### src/rtl/gate_out_serializer.sv
// gate_out_serializer: captures dot_prod result vectors into a two-bank
// ping-pong buffer and streams them one Qn.m element per cycle on a
// valid/ready interface. A vector that arrives while both banks are full is
// dropped and flagged on the sticky overrun output.
module gate_out_serializer #(
  parameter int NROW            = 16,
  parameter int QN              = 6,
  parameter int QM              = 11,
  parameter int BITWIDTH        = QN + QM + 1,
  parameter int MEMORY_BITWIDTH = BITWIDTH * NROW
) (
  input  logic                       clock,
  input  logic                       reset,
  input  logic                       dataReady,
  input  logic [MEMORY_BITWIDTH-1:0] outputVec,
  output logic [BITWIDTH-1:0]        out_data,
  output logic                       out_valid,
  input  logic                       out_ready,
  output logic                       out_last,
  output logic                       busy,
  output logic                       overrun
);

  localparam int             IW       = (NROW > 1) ? $clog2(NROW) : 1;
  localparam logic [IW-1:0]  LAST_IDX = IW'(NROW - 1);
  localparam logic           SINGLE   = (NROW == 1);

  // Per-element view of the incoming vector
  logic [NROW-1:0][BITWIDTH-1:0] lanes;

  genvar k;
  generate
    for (k = 0; k < NROW; k++) begin : g_lane
      assign lanes[k] = outputVec[k*BITWIDTH +: BITWIDTH];
    end
  endgenerate

  logic [NROW-1:0][BITWIDTH-1:0] mem [2];
  logic [1:0]    full;
  logic          wr;       // bank the next capture goes into
  logic          rd;       // bank currently being serialized
  logic [IW-1:0] idx;      // index of the element held in out_data
  logic [IW-1:0] idx_inc;
  logic          dr_q;

  logic capture, hs, last_hs, wr_free, accept, nxt_bank, load_next;

  assign capture   = dataReady & ~dr_q;
  assign hs        = out_valid & out_ready;
  assign last_hs   = hs & (idx == LAST_IDX);
  // A bank freed by this cycle's final handshake can be refilled in the same
  // cycle, so a back-to-back arrival with both banks full is not an overrun.
  assign wr_free   = ~full[wr] | (last_hs & (rd == wr));
  assign accept    = capture & wr_free;
  assign nxt_bank  = last_hs ? ~rd : rd;
  assign load_next = hs & (idx != LAST_IDX);
  assign idx_inc   = idx + 1'b1;
  assign busy      = |full;

  // Registered copy of dataReady for rising-edge detection
  always_ff @(posedge clock or posedge reset) begin
    if (reset) dr_q <= 1'b0;
    else       dr_q <= dataReady;
  end

  // Bank occupancy, write pointer and sticky overrun; a set on the freed bank wins
  always_ff @(posedge clock or posedge reset) begin
    if (reset) begin
      full    <= 2'b00;
      wr      <= 1'b0;
      overrun <= 1'b0;
    end else begin
      if (last_hs) full[rd] <= 1'b0;
      if (accept) begin
        full[wr] <= 1'b1;
        wr       <= ~wr;
      end
      if (capture & ~wr_free) overrun <= 1'b1;
    end
  end

  // Bank storage; contents are only meaningful while the bank is full
  always_ff @(posedge clock) begin
    if (accept) mem[wr] <= lanes;
  end

  // Output register: next element of the same bank on a handshake, or element 0
  // of the next full bank when idle or after the final handshake (no bubble)
  always_ff @(posedge clock or posedge reset) begin
    if (reset) begin
      out_data  <= '0;
      out_valid <= 1'b0;
      out_last  <= 1'b0;
      idx       <= '0;
      rd        <= 1'b0;
    end else if (load_next) begin
      out_data <= mem[rd][idx_inc];
      idx      <= idx_inc;
      out_last <= (idx_inc == LAST_IDX);
    end else if (~out_valid | last_hs) begin
      rd  <= nxt_bank;
      idx <= '0;
      if (full[nxt_bank]) begin
        out_data  <= mem[nxt_bank][0];
        out_valid <= 1'b1;
        out_last  <= SINGLE;
      end else begin
        out_valid <= 1'b0;
        out_last  <= 1'b0;
      end
    end
  end

endmodule

### config.mk
export PLATFORM = ihp-sg13g2
export DESIGN_NAME = gate_out_serializer
export DESIGN_NICKNAME = d
export VERILOG_FILES = /design/src/rtl/gate_out_serializer.sv
export SDC_FILE = /design/constraint.sdc
export NUM_CORES = 1
export LEC_CHECK = 0
export BUFFER_PORTS_ARGS = -buffer_cell sg13g2_buf_2
export CORE_AREA = 24 24 323 326
export CTS_CLUSTER_SIZE = 8
export DETAILED_ROUTE_END_ITERATION = 16
export DIE_AREA = 0 0 347 350
export PLACE_DENSITY = 0.82
export SYNTH_ARGS = -nofsm -noshare
export SYNTH_HDL_FRONTEND = slang
export SYNTH_SLANG_ARGS = --single-unit
export TNS_END_PERCENT = 30
### constraint.sdc
create_clock -name clock -period 2.3 [get_ports clock]
set_clock_uncertainty 0.2 [all_clocks]
set_input_delay 0.23 -clock clock [delete_from_list [all_inputs] [get_ports clock]]
set_output_delay 0.23 -clock clock [all_outputs]
set_load 0.1 [all_outputs]
==> summary.md, run 1 <==
| Metric | Value |
|---|---|
| Outcome | complete, but fails checks |
| Violated checks | fanout limit |
| Initial core utilization | 58.4% |
| DP HPWL | 95500 µm |
| # rows | 79 |
| Commonest non-fill, non-tap cells in the layout | 617 x mux2_1, 606 x dfrbpq_1, 576 x tiehi |
| Proportion of layout cells with a drive suffix above 1 | 13.7% |
| Net switching fraction of the power | 25.5% |
| Critical path launch point type | input port |
| Worst vdd rail ir drop | 23200 µV |
| CTS root buf | buf_16 |
| CP required | 2.31 ns |
| Final Instance Area | 0.0675 mm² |
| First-pass GRT wire length | 185000 µm |
| Total Neg Setup Slack | 0 ns |
| Post-Layout Cell Count | 3382 |
| Worst Reg-to-Reg Cells | 8 |
| WHS | 0.0572 ns |
| Vias post-DR | 21046 |
| Slew @ Worst Pin | 0.415 ns |
| Int Pwr | 34.2 mW |
| Post-synthesis cell count | 2017 |
| Pins over their fanout limit | 1 |
| Area grow syn2layout | 29.6% |
| Worst r2r dst | out_data[12] |
| # IOs | 314 |
| Count of different cell masters after synthesis | 34 |
| Hold Path Class | in2async |
| DP Area | 0.0584 mm² |
| Tap cell count | 0 |
| Hold Violations, Final | 0 |
| Clock tree sinks | 606 |
| WP depth | 11 |
| Clock tree buffer depth | 3 |
| Synthesis Warnings | 1 |
| Final GP Congestion | 0.581 |
| Crit path max-delay family | buffers and inverters |
| Top cells by area, synth | dfrbpq_1 57%, mux2_1 21%, mux4_1 6.5% |
| R2R Path Start | idx[2] |
| Number of max-cap violations | 0 |
| Crit Path Category | in2reg |
| Leakage | 2000 nW |
| Final Core Density | 75.7% |
| Nets | 3671 |
| Crit-path slowest cell | dlygate4sd3_1 |
| Initial detailed-routing violation count | 1492 |
| Vias per cell | 6.22 |
| Sequential fraction of the synthesis area | 57.0% |
| Reg-to-reg setup timing slack | 0.10 ns |
| CP max FO | 8 |
| Crit path to | mem[0][197] |
| Die Span X | 347 µm |
| Flop pwr share | 51.0% |
| Tot GR Track Use | 13.6% |
| Synth Register Bits | 606 |
| NetSw | 11.7 mW |
| CP Cell Sequence | dlygate4sd3_1 -> buf_2 -> nand2_1 -> nor2_2 -> inv_2 -> o21ai_1 -> nand3_1 -> buf_2 -> buf_1 -> buf_1 -> mux2_1 |
| Dpl ws | 0.144 ns |
| Clock transition at path regs | 0.03 ns |
| Drt first pass iters | 5 |
| CP Launch Point | out_ready |
| Final period util | 96.6% |
| Final min period | 2.22 ns |
| Antenna fix cells | 0 |
| Number of routed nets with antenna violations | 0 |
| Total power | 45.9 mW |
| Synth Cell Area | 0.0521 mm² |
| Crit path largest cell delay | 0.38 ns |
| Average wire per standard cell | 38.4 µm |
| Metal2 wire length | 69300 µm |
| Die height | 350 µm |
| Clock power share | 20.3% |
| CTS tree | built |
| Skew-Pair Late Insertion Delay | 0.34 ns |
| Routed WL | 130000 µm |
| Peak Freq | 0.450 GHz |
| Mean post-synth cell area | 25.8 µm² |
| Initial antenna violation count | 0 |
| Slew headroom | 83.4% |
| Filler Cell Count | 3145 |
| WP data arrival | 2.23 ns |
| DRC viols | 0 |
| Worst Setup End Kind | register |
| Largest net degree at the start of global routing | 17 |
| Grt ovf | 0 |
| Vias in the first global route | 21859 |
| Final setup violation count | 0 |
| Crit path buf inv count | 6 |
| WL Metal3 | 52800 µm |
| Core ar. | 0.0892 mm² |
| Leading cell type in the layout, fill and taps excluded | mux2_1 |
| Final Worst Setup Slack | 0.0771 ns |
| Die area | 0.121 mm² |
| Synth top area share | 57.0% |
| Most area-hungry cell type in the Yosys netlist | dfrbpq_1 |
| Num CTS Buffers | 93 |
| Logic pwr share | 28.7% |
| Port-buffer cells | 313 |
| P per Cell Area | 679 mW/mm² |
| WL Metal4 | 7060 µm |
| H-tree depth | 4 |
| Slew Viols, Final | 0 |
| RSZ-0062 raised after global routing | false |
| Placed cells | 2994 |
-- layer usage --
metal / part of all wire [%] / vias to the layer above / global-route usage (%)
Metal3: 41 / 818 / 19.9
Metal2: 53 / 10089 / 35.2
Metal1: - / 10092 / -
Metal4: 5.4 / 47 / 0.845
Metal5: 0.44 / - / 0.170
-- power by group through the flow --
| stage | logic [mW] | clock network, mW | registers, mW |
|---|---|---|---|
| 6_report | 13.2 | 9.33 | 23.4 |
| 2_1_floorplan | 8.83 | 0 | 23.0 |
| 4_1_cts | 12.9 | 9.25 | 23.2 |
| 5_1_grt | 13.8 | 9.68 | 23.7 |
| 3_5_place_dp | 12.4 | 0 | 23.3 |
| 3_3_place_gp | 12.2 | 0 | 23.1 |
-- what timing repair did --
action | in CTS | in global routing
resized for setup | 0 | 2
hold endpoints to repair | 583 | 0
setup buffers | 0 | 0
hold buffers | 290 | 0
endpoints found under the setup margin | 0 | 2
-- state kept, by name, indices dropped and copies added (netlist names) --
register / cells
out_data: 18
out_valid: 1
full: 2
dr_q: 1
rd: 1
mem: 576
idx: 4
wr: 1
out_last: 1
overrun: 1
-- Yosys cell counts --
cell type	n
buf_1	49
and3_1	6
or2_1	12
dfrbpq_1	606
or3_1	1
inv_2	1
nand3_1	33
xnor2_1	8
o21ai_1	93
a21oi_1	55
a221oi_1	11
nand2_1	38
and4_1	2
xor2_1	1
a21o_1	4
nand3b_1	5
nor3_1	14
buf_8	22
and2_1	9
nor2b_1	35
tiehi	1
or4_1	3
buf_2	42
nor2_2	1
inv_1	14
nor4_1	1
nand4_1	22
nor2_1	39
a22oi_1	46
mux4_1	89
nand2b_1	92
buf_16	27
mux2_1	617
buf_4	18
-- how the worst min path moves through the flow --
| stage | startpoint | end | slack (ns) | cells past startpoint |
|---|---|---|---|---|
| 2_1_floorplan | dataReady | dr_q | 0.06 | 0 |
| 3_3_place_gp | overrun | overrun | 0.08 | 1 |
| 3_5_place_dp | overrun | overrun | 0.08 | 1 |
| 4_1_cts | reset | out_data[1] | 0.02 | 2 |
| 5_1_grt | reset | out_data[1] | 0.04 | 2 |
| 6_report | reset | out_data[1] | 0.06 | 2 |
-- logic make-up (layout without fill, tap and decap cells) --
kind of cell,after synthesis,count (layout),share of synthesized area (%)
multiplexers,706,706,28.0
XOR/XNOR,9,9,0.251
other,1,576,0.0139
AO/OA/AOI/OAI,209,209,3.94
flip-flops,606,606,57.0
AND/OR/NAND/NOR,313,313,5.40
buffers and inverters,173,963,5.42
-- final cells by class --
| class | instances | area (µm²) | area share [%] |
|---|---|---|---|
| Inverter | 15 | 83.5 | 0.124 |
| Sequential cell | 606 | 29700 | 44.0 |
| Clock inverter | 1 | 7.26 | 0.0107 |
| Timing Repair Buffer | 850 | 9570 | 14.2 |
| Multi-Input combinational cell | 1237 | 19600 | 29.0 |
| Tie cell | 576 | 4180 | 6.19 |
| Clock buffer | 97 | 4400 | 6.52 |
No activity file was read; power rests on OpenSTA's default activity.
==> run 2, diff against run 1 <==
--- a/config.mk
+++ b/config.mk
@@ -11,6 +11,7 @@
 export DETAILED_ROUTE_END_ITERATION = 16
 export DIE_AREA = 0 0 347 350
 export PLACE_DENSITY = 0.82
+export SETUP_SLACK_MARGIN = 0.1
 export SYNTH_ARGS = -nofsm -noshare
 export SYNTH_HDL_FRONTEND = slang
 export SYNTH_SLANG_ARGS = --single-unit
==> run 2 against run 1 <==
  * The run still ends with fanout limit unresolved
  * Flip-flop and latch count unchanged
  * Combinational power about the same
  * Non-clock buffer count stayed put
  * Worst hold slack improved by 0.0068 ns
  * Sequential share of layout area hardly changed
  * Register-to-register slack is essentially flat
  * Via count fell by 0.27%
  * Critical path depth down 3
  * Clock power about the same
  * Wire length is 0.13% higher
  * Largest cell class unchanged
  * Largest power group unchanged
==> summary.md, run 2 (synthesis gave the netlist of run 1 again) <==
| Metric | Value |
|---|---|
| Clock tree sinks | 606 (unchanged) |
| Peak Freq | 0.454 GHz (was 0.450 GHz) |
| DRC viols | 0 (unchanged) |
| Initial core utilization | 58.4% (unchanged) |
| Hold Violations, Final | 0 (unchanged) |
| Initial antenna violation count | 0 (unchanged) |
| Final Core Density | 75.7% (about the same) |
| Final Instance Area | 0.0675 mm² (about the same) |
| Clock transition at path regs | 0.03 ns (about the same) |
| P per Cell Area | 679 mW/mm² (about the same) |
| Worst vdd rail ir drop | 23700 µV (was 23200 µV) |
| Crit Path Category | reg2reg (was in2reg) |
| Reg with most FFs | mem (unchanged) |
| Tot GR Track Use | 13.6% (about the same) |
| # IOs | 314 (unchanged) |
| Biggest regs | mem x576, out_data x18, idx x4 (unchanged) |
| Final GP Congestion | 0.581 (unchanged) |
| H-tree depth | 4 (unchanged) |
| # rows | 79 (unchanged) |
| Area grow syn2layout | 29.6% (about the same) |
| Leading cell type in the layout, fill and taps excluded | mux2_1 (unchanged) |
| Outcome | complete, but fails checks (unchanged) |
| Die Span X | 347 µm (unchanged) |
| DP Area | 0.0584 mm² (unchanged) |
| Net switching fraction of the power | 25.5% (about the same) |
| Post-Layout Cell Count | 3382 (unchanged) |
| Slew headroom | 83.3% (was 83.4%) |
| Flop pwr share | 51.0% (about the same) |
| Antenna fix cells | 0 (unchanged) |
| Commonest non-fill, non-tap cells in the layout | 617 x mux2_1, 606 x dfrbpq_1, 576 x tiehi (unchanged) |
| RSZ-0062 raised after global routing | true (was false) |
| Hold Path Class | in2async (unchanged) |
| NetSw | 11.7 mW (about the same) |
| Slew Viols, Final | 0 (unchanged) |
| Grt ovf | 0 (unchanged) |
| Port-buffer cells | 313 (unchanged) |
| Initial detailed-routing violation count | 1500 (was 1492) |
| Clock power share | 20.3% (about the same) |
| Worst Setup End Kind | register (unchanged) |
| Final setup violation count | 0 (unchanged) |
| CP required | 2.30 ns (was 2.31 ns) |
| Largest register FFs | 576 (unchanged) |
| Reg-to-reg setup timing slack | 0.1 ns (was 0.10 ns) |
| Final min period | 2.20 ns (was 2.22 ns) |
| Worst Reg-to-Reg Cells | 8 (unchanged) |
| Die height | 350 µm (unchanged) |
| Final period util | 95.7% (was 96.6%) |
| DP HPWL | 95500 µm (unchanged) |
| Number of max-cap violations | 0 (unchanged) |
| R2R Path Start | idx[1] (was idx[2]) |
| Largest net degree at the start of global routing | 17 (unchanged) |
| Drt first pass iters | 5 (unchanged) |
| Worst r2r dst | out_data[0] (was out_data[12]) |
| Average wire per standard cell | 38.4 µm (about the same) |
| Int Pwr | 34.2 mW (about the same) |
| Slew @ Worst Pin | 0.418 ns (was 0.415 ns) |
| Logic pwr share | 28.7% (about the same) |
| Violated checks | fanout limit (unchanged) |
| Core ar. | 0.0892 mm² (unchanged) |
| Proportion of layout cells with a drive suffix above 1 | 13.7% (about the same) |
| Vias in the first global route | 21875 (was 21859) |
| CTS root buf | buf_16 (unchanged) |
| Total Neg Setup Slack | 0 ns (unchanged) |
| CTS tree | built (unchanged) |
| Pins over their fanout limit | 1 (unchanged) |
| Clock tree buffer depth | 3 (unchanged) |
| Number of routed nets with antenna violations | 0 (unchanged) |
| CP max FO | 8 (unchanged) |
| Filler Cell Count | 3144 (was 3145) |
| Vias post-DR | 20990 (was 21046) |
| First-pass GRT wire length | 185000 µm (about the same) |
| Placed cells | 2994 (unchanged) |
| Num CTS Buffers | 93 (unchanged) |
| Skew-Pair Late Insertion Delay | 0.34 ns (about the same) |
| Vias per cell | 6.21 (was 6.22) |
| WP data arrival | 2.20 ns (was 2.23 ns) |
| Nets | 3671 (unchanged) |
| Leakage | 2000 nW (about the same) |
| Routed WL | 130000 µm (about the same) |
| Tap cell count | 0 (unchanged) |
| Die area | 0.121 mm² (unchanged) |
| Critical path launch point type | register (was input port) |
| Total power | 45.9 mW (about the same) |
| CP Launch Point | idx[1] (was out_ready) |
-- run 2: changes by cell type in the layout (fill, tap and decap cells not counted) --
| cell | delta |
|---|---|
| buf_1 | -1 |
| buf_2 | +1 |
-- run 2: power by group through the flow --
stage               Clock, mW  Sequential (mW)  Combinational, mW
finish                   9.33             23.4               13.2
global route             9.68             23.7               13.9
CTS                      9.25             23.2               12.9
detailed placement          0             23.3               12.4
global placement            0             23.1               12.2
floorplan                   0             23.0               8.83
-- run 2: area by class of cell --
cell class / count / area, µm² / area share [%]
repair buffers: 850 / 9570 / 14.2
tie cells: 576 / 4180 / 6.19
multi-input cells: 1237 / 19600 / 29.0
flip-flops and latches: 606 / 29700 / 44.0
inverters: 15 / 83.5 / 0.124
clock buffers: 97 / 4400 / 6.52
clock inverters: 1 / 7.26 / 0.0107
-- run 2: worst max-delay path by stage --
stage	endpoint	slack, ns	cells past startpoint
final	out_data[0]	0.1	8
after global routing	out_data[0]	0.05	8
after CTS	mem[1][26]	0.14	9
after detailed placement	mem[1][26]	0.14	10
after global placement	out_data[0]	0.16	8
after floorplan	mem[0][108]	0.45	9
-- run 2: per-layer routing --
| metal | vias up | routed length [µm] | global-route usage (%) |
|---|---|---|---|
| Metal3 | 787 | 52800 | 19.9 |
| Metal1 | 10092 | - | - |
| Metal4 | 38 | 7400 | 1.07 |
| Metal2 | 10073 | 69100 | 35.0 |
| Metal5 | - | 582 | 0.170 |
-- run 2: worst max-delay path, cell delays in order (launching register included) --
cell and delay [ns]:
dfrbpq_1 0.24, buf_1 0.22, buf_1 0.31, buf_1 0.33, mux4_1 0.26, a21oi_1 0.12
a21oi_1 0.15, a22oi_1 0.13, nand3_1 0.12
-- run 2: stage by stage --
stage	setup slack (ns)	hold WS [ns]
floorplan	0.446	0.0622
detailed placement	0.144	0.0779
global route	0.0550	0.0407
global placement	0.162	0.0769
CTS	0.141	0.0228
finish	0.0992	0.0640
-- run 2: timing repair --
| action | CTS | global route |
|---|---|---|
| hold buffers | 290 | 0 |
| resized for setup | 0 | 3 |
| hold endpoints to repair | 583 | 0 |
| setup buffers | 0 | 0 |
| endpoints found under the setup margin | 0 | 38 |
==> run 3, diff against run 2 <==
--- a/config.mk
+++ b/config.mk
@@ -6,11 +6,13 @@
 export NUM_CORES = 1
 export LEC_CHECK = 0
 export BUFFER_PORTS_ARGS = -buffer_cell sg13g2_buf_2
-export CORE_AREA = 24 24 323 326
+export CELL_PAD_IN_SITES_DETAIL_PLACEMENT = 1
+export CELL_PAD_IN_SITES_GLOBAL_PLACEMENT = 1
+export CORE_AREA = 24 24 348 351
 export CTS_CLUSTER_SIZE = 8
 export DETAILED_ROUTE_END_ITERATION = 16
-export DIE_AREA = 0 0 347 350
-export PLACE_DENSITY = 0.82
+export DIE_AREA = 0 0 372 375
+export PLACE_DENSITY = 0.81
 export SETUP_SLACK_MARGIN = 0.1
 export SYNTH_ARGS = -nofsm -noshare
 export SYNTH_HDL_FRONTEND = slang
==> run 3 against run 2 <==
  * The flow still finishes with violations (fanout limit)
  * Power rose by 0.83%
  * Die area up 15%
  * Flip-flop and latch count stayed put
  * Final cell count grew 0.53%
  * Utilization shrank 11 points
  * Register-to-register slack gained 0.06 ns
  * First-iteration DRC count shrank 23%
  * Largest cell class unchanged
==> summary.md, run 3 (synthesis gave the netlist of run 1 again) <==
| Metric | Value |
|---|---|
| Outcome | complete, but fails checks (unchanged) |
| Violated checks | fanout limit (unchanged) |
| Crit path max-delay family | buffers and inverters (unchanged) |
| RSZ-0062 raised after global routing | true (unchanged) |
| Net switching fraction of the power | 25.8% (was 25.5%) |
| Worst Setup End Kind | register (unchanged) |
| Slew @ Worst Pin | 0.426 ns (was 0.418 ns) |
| Largest net degree at the start of global routing | 17 (unchanged) |
| WL Metal4 | 4670 µm (was 7400 µm) |
| Final period util | 93.3% (was 95.7%) |
| Hold Path Class | reg2reg (was in2async) |
| WL Metal3 | 54400 µm (was 52800 µm) |
| Pins over their fanout limit | 1 (unchanged) |
| Tot GR Track Use | 12.7% (was 13.6%) |
| NetSw | 11.9 mW (was 11.7 mW) |
| Flop pwr share | 50.5% (was 51.0%) |
| Port-buffer cells | 313 (unchanged) |
| Nets | 3689 (was 3671) |
| # IOs | 314 (unchanged) |
| Drt first pass iters | 5 (unchanged) |
| P per Cell Area | 681 mW/mm² (was 679 mW/mm²) |
| Initial core utilization | 50.1% (was 58.4%) |
| Number of routed nets with antenna violations | 0 (unchanged) |
| Vias post-DR | 20751 (was 20990) |
| Die area | 0.140 mm² (was 0.121 mm²) |
| Area grow syn2layout | 30.3% (was 29.6%) |
| Die height | 375 µm (was 350 µm) |
| Crit Path Category | in2reg (was reg2reg) |
| Metal2 wire length | 79400 µm (was 69100 µm) |
| Hold Violations, Final | 0 (unchanged) |
| Initial antenna violation count | 1 (was 0) |
| Tap cell count | 0 (unchanged) |
| CTS root buf | buf_16 (unchanged) |
| Core ar. | 0.104 mm² (was 0.0892 mm²) |
| Proportion of layout cells with a drive suffix above 1 | 14.7% (was 13.7%) |
| Peak Freq | 0.466 GHz (was 0.454 GHz) |
| Crit path largest cell delay | 0.38 ns (was 0.33 ns) |
| WP data arrival | 2.15 ns (was 2.20 ns) |
| CP max FO | 7 (was 8) |
| CP most frequent cell | buf_2 (was buf_1) |
| Int Pwr | 34.3 mW (was 34.2 mW) |
| # rows | 85 (was 79) |
| Final min period | 2.14 ns (was 2.20 ns) |
| First-pass GRT wire length | 197000 µm (was 185000 µm) |
| Slew headroom | 83.0% (was 83.3%) |
| Biggest regs | mem x576, out_data x18, idx x4 (unchanged) |
| Critical path launch point type | input port (was register) |
| Number of max-cap violations | 0 (unchanged) |
| Final setup violation count | 0 (unchanged) |
| DP HPWL | 102000 µm (was 95500 µm) |
| Crit path buf inv count | 3 (unchanged) |
| Reg with most FFs | mem (unchanged) |
| Vias per cell | 6.10 (was 6.21) |
| Average wire per standard cell | 40.8 µm (was 38.4 µm) |
| Num CTS Buffers | 93 (unchanged) |
| Skew-Pair Late Insertion Delay | 0.34 ns (about the same) |
| Total power | 46.2 mW (was 45.9 mW) |
| Worst vdd rail ir drop | 22700 µV (was 23700 µV) |
| Clock transition at path regs | 0.03 ns (about the same) |
| CP Cell Sequence | dlygate4sd3_1 -> buf_2 -> nand2_1 -> nor2_2 -> xnor2_1 -> buf_2 -> mux2_1 -> a221oi_1 -> o21ai_1 (was buf_1 -> buf_1 -> buf_1 -> mux4_1 -> a21oi_1 -> a21oi_1 -> a22oi_1 -> nand3_1) |
| Final GP Congestion | 0.547 (was 0.581) |
| Routed WL | 139000 µm (was 130000 µm) |
| Die Span X | 372 µm (was 347 µm) |
| Slew Viols, Final | 0 (unchanged) |
| Largest register FFs | 576 (unchanged) |
| Logic pwr share | 29.2% (was 28.7%) |
| Commonest non-fill, non-tap cells in the layout | 617 x mux2_1, 605 x dfrbpq_1, 576 x tiehi (was 617 x mux2_1, 606 x dfrbpq_1, 576 x tiehi) |
| Clock power share | 20.3% (about the same) |
| Clock tree sinks | 606 (unchanged) |
| Grt ovf | 0 (unchanged) |
| Initial detailed-routing violation count | 1160 (was 1500) |
| Clock tree buffer depth | 3 (unchanged) |
| DRC viols | 0 (unchanged) |
| Crit-path slowest cell | dlygate4sd3_1 (was buf_1) |
| Vias in the first global route | 22415 (was 21875) |
| CP required | 2.31 ns (was 2.30 ns) |
| Antenna fix cells | 0 (unchanged) |
| H-tree depth | 4 (unchanged) |
| Leakage | 2530 nW (was 2000 nW) |
| Final Core Density | 65.2% (was 75.7%) |
| Total Neg Setup Slack | 0 ns (unchanged) |
| Leading cell type in the layout, fill and taps excluded | mux2_1 (unchanged) |
| CTS tree | built (unchanged) |
==> run 3: metrics by stage <==
stage                     cell area [µm²]  hold WS, ns  cells  worst slack, ns
final                               67900        0.115   3400            0.155
after global routing                67900        0.123   3400           0.0757
after CTS                           67800        0.116   3399           0.0842
after detailed placement            58600        0.108   3008           0.0513
after global placement              58600       0.0941   3008            0.109
after floorplan                     56300       0.0622   2592            0.446
==> run 3: worst paths after layout <==
| path | startpoint | to | slack, ns | cells past startpoint |
|---|---|---|---|---|
| worst max-delay path | out_ready | out_data[2] | 0.16 | 9 |
| worst min-delay path | mem[0][231] | mem[0][231] | 0.12 | 1 |
| worst max register to register | idx[2] | out_data[5] | 0.16 | 8 |
| worst min register to register | mem[0][231] | mem[0][231] | 0.12 | 1 |
| max in group asynchronous | reset | idx[2] | 0.97 | 5 |
| min in group asynchronous | reset | out_data[12] | 0.43 | 3 |
==> run 3: what timing repair did <==
action	4_1_cts	5_1_grt
gates resized for setup	0	28
setup buffers	2	1
hold buffers	291	0
pin swaps	1	3
endpoints found under the setup margin	5	349
gates cloned	0	0
endpoints found under the hold margin	588	0
==> run 3: layer usage <==
metal | vias up | share of wire [%] | GRT usage [%]
Metal4 | 16 | 3.4 | 0.452
Metal5 | - | 0.20 | 0.0588
Metal3 | 540 | 39 | 18.1
Metal2 | 10062 | 57 | 33.7
Metal1 | 10133 | - | -
==> run 3: cell type report <==
class | count | area, µm²
inverter | 15 | 83.5
sequential | 606 | 29700
clock buffer | 97 | 4400
fill | 5674 | 36200
tie | 576 | 4180
clock inverter | 1 | 7.26
timing repair buffer | 868 | 9940
multi-input combinational | 1237 | 19600
==> run 3: worst register-to-register path: stages (launching register included) <==
cell and delay (ns):
dfrbpq_1 0.23, buf_1 0.14, buf_1 0.28, nor3_1 0.42, buf_2 0.25, a21oi_1 0.09, a21oi_1 0.09, or3_1 0.16
nand4_1 0.14
==> run 3: power groups by stage <==
stage | combinational [mW] | sequential (mW) | clock, mW
after global routing | 14.3 | 23.7 | 9.74
after floorplan | 8.83 | 23.0 | 0
after CTS | 13.3 | 23.3 | 9.36
after detailed placement | 12.7 | 23.4 | 0
after global placement | 12.4 | 23.1 | 0
final | 13.5 | 23.4 | 9.38
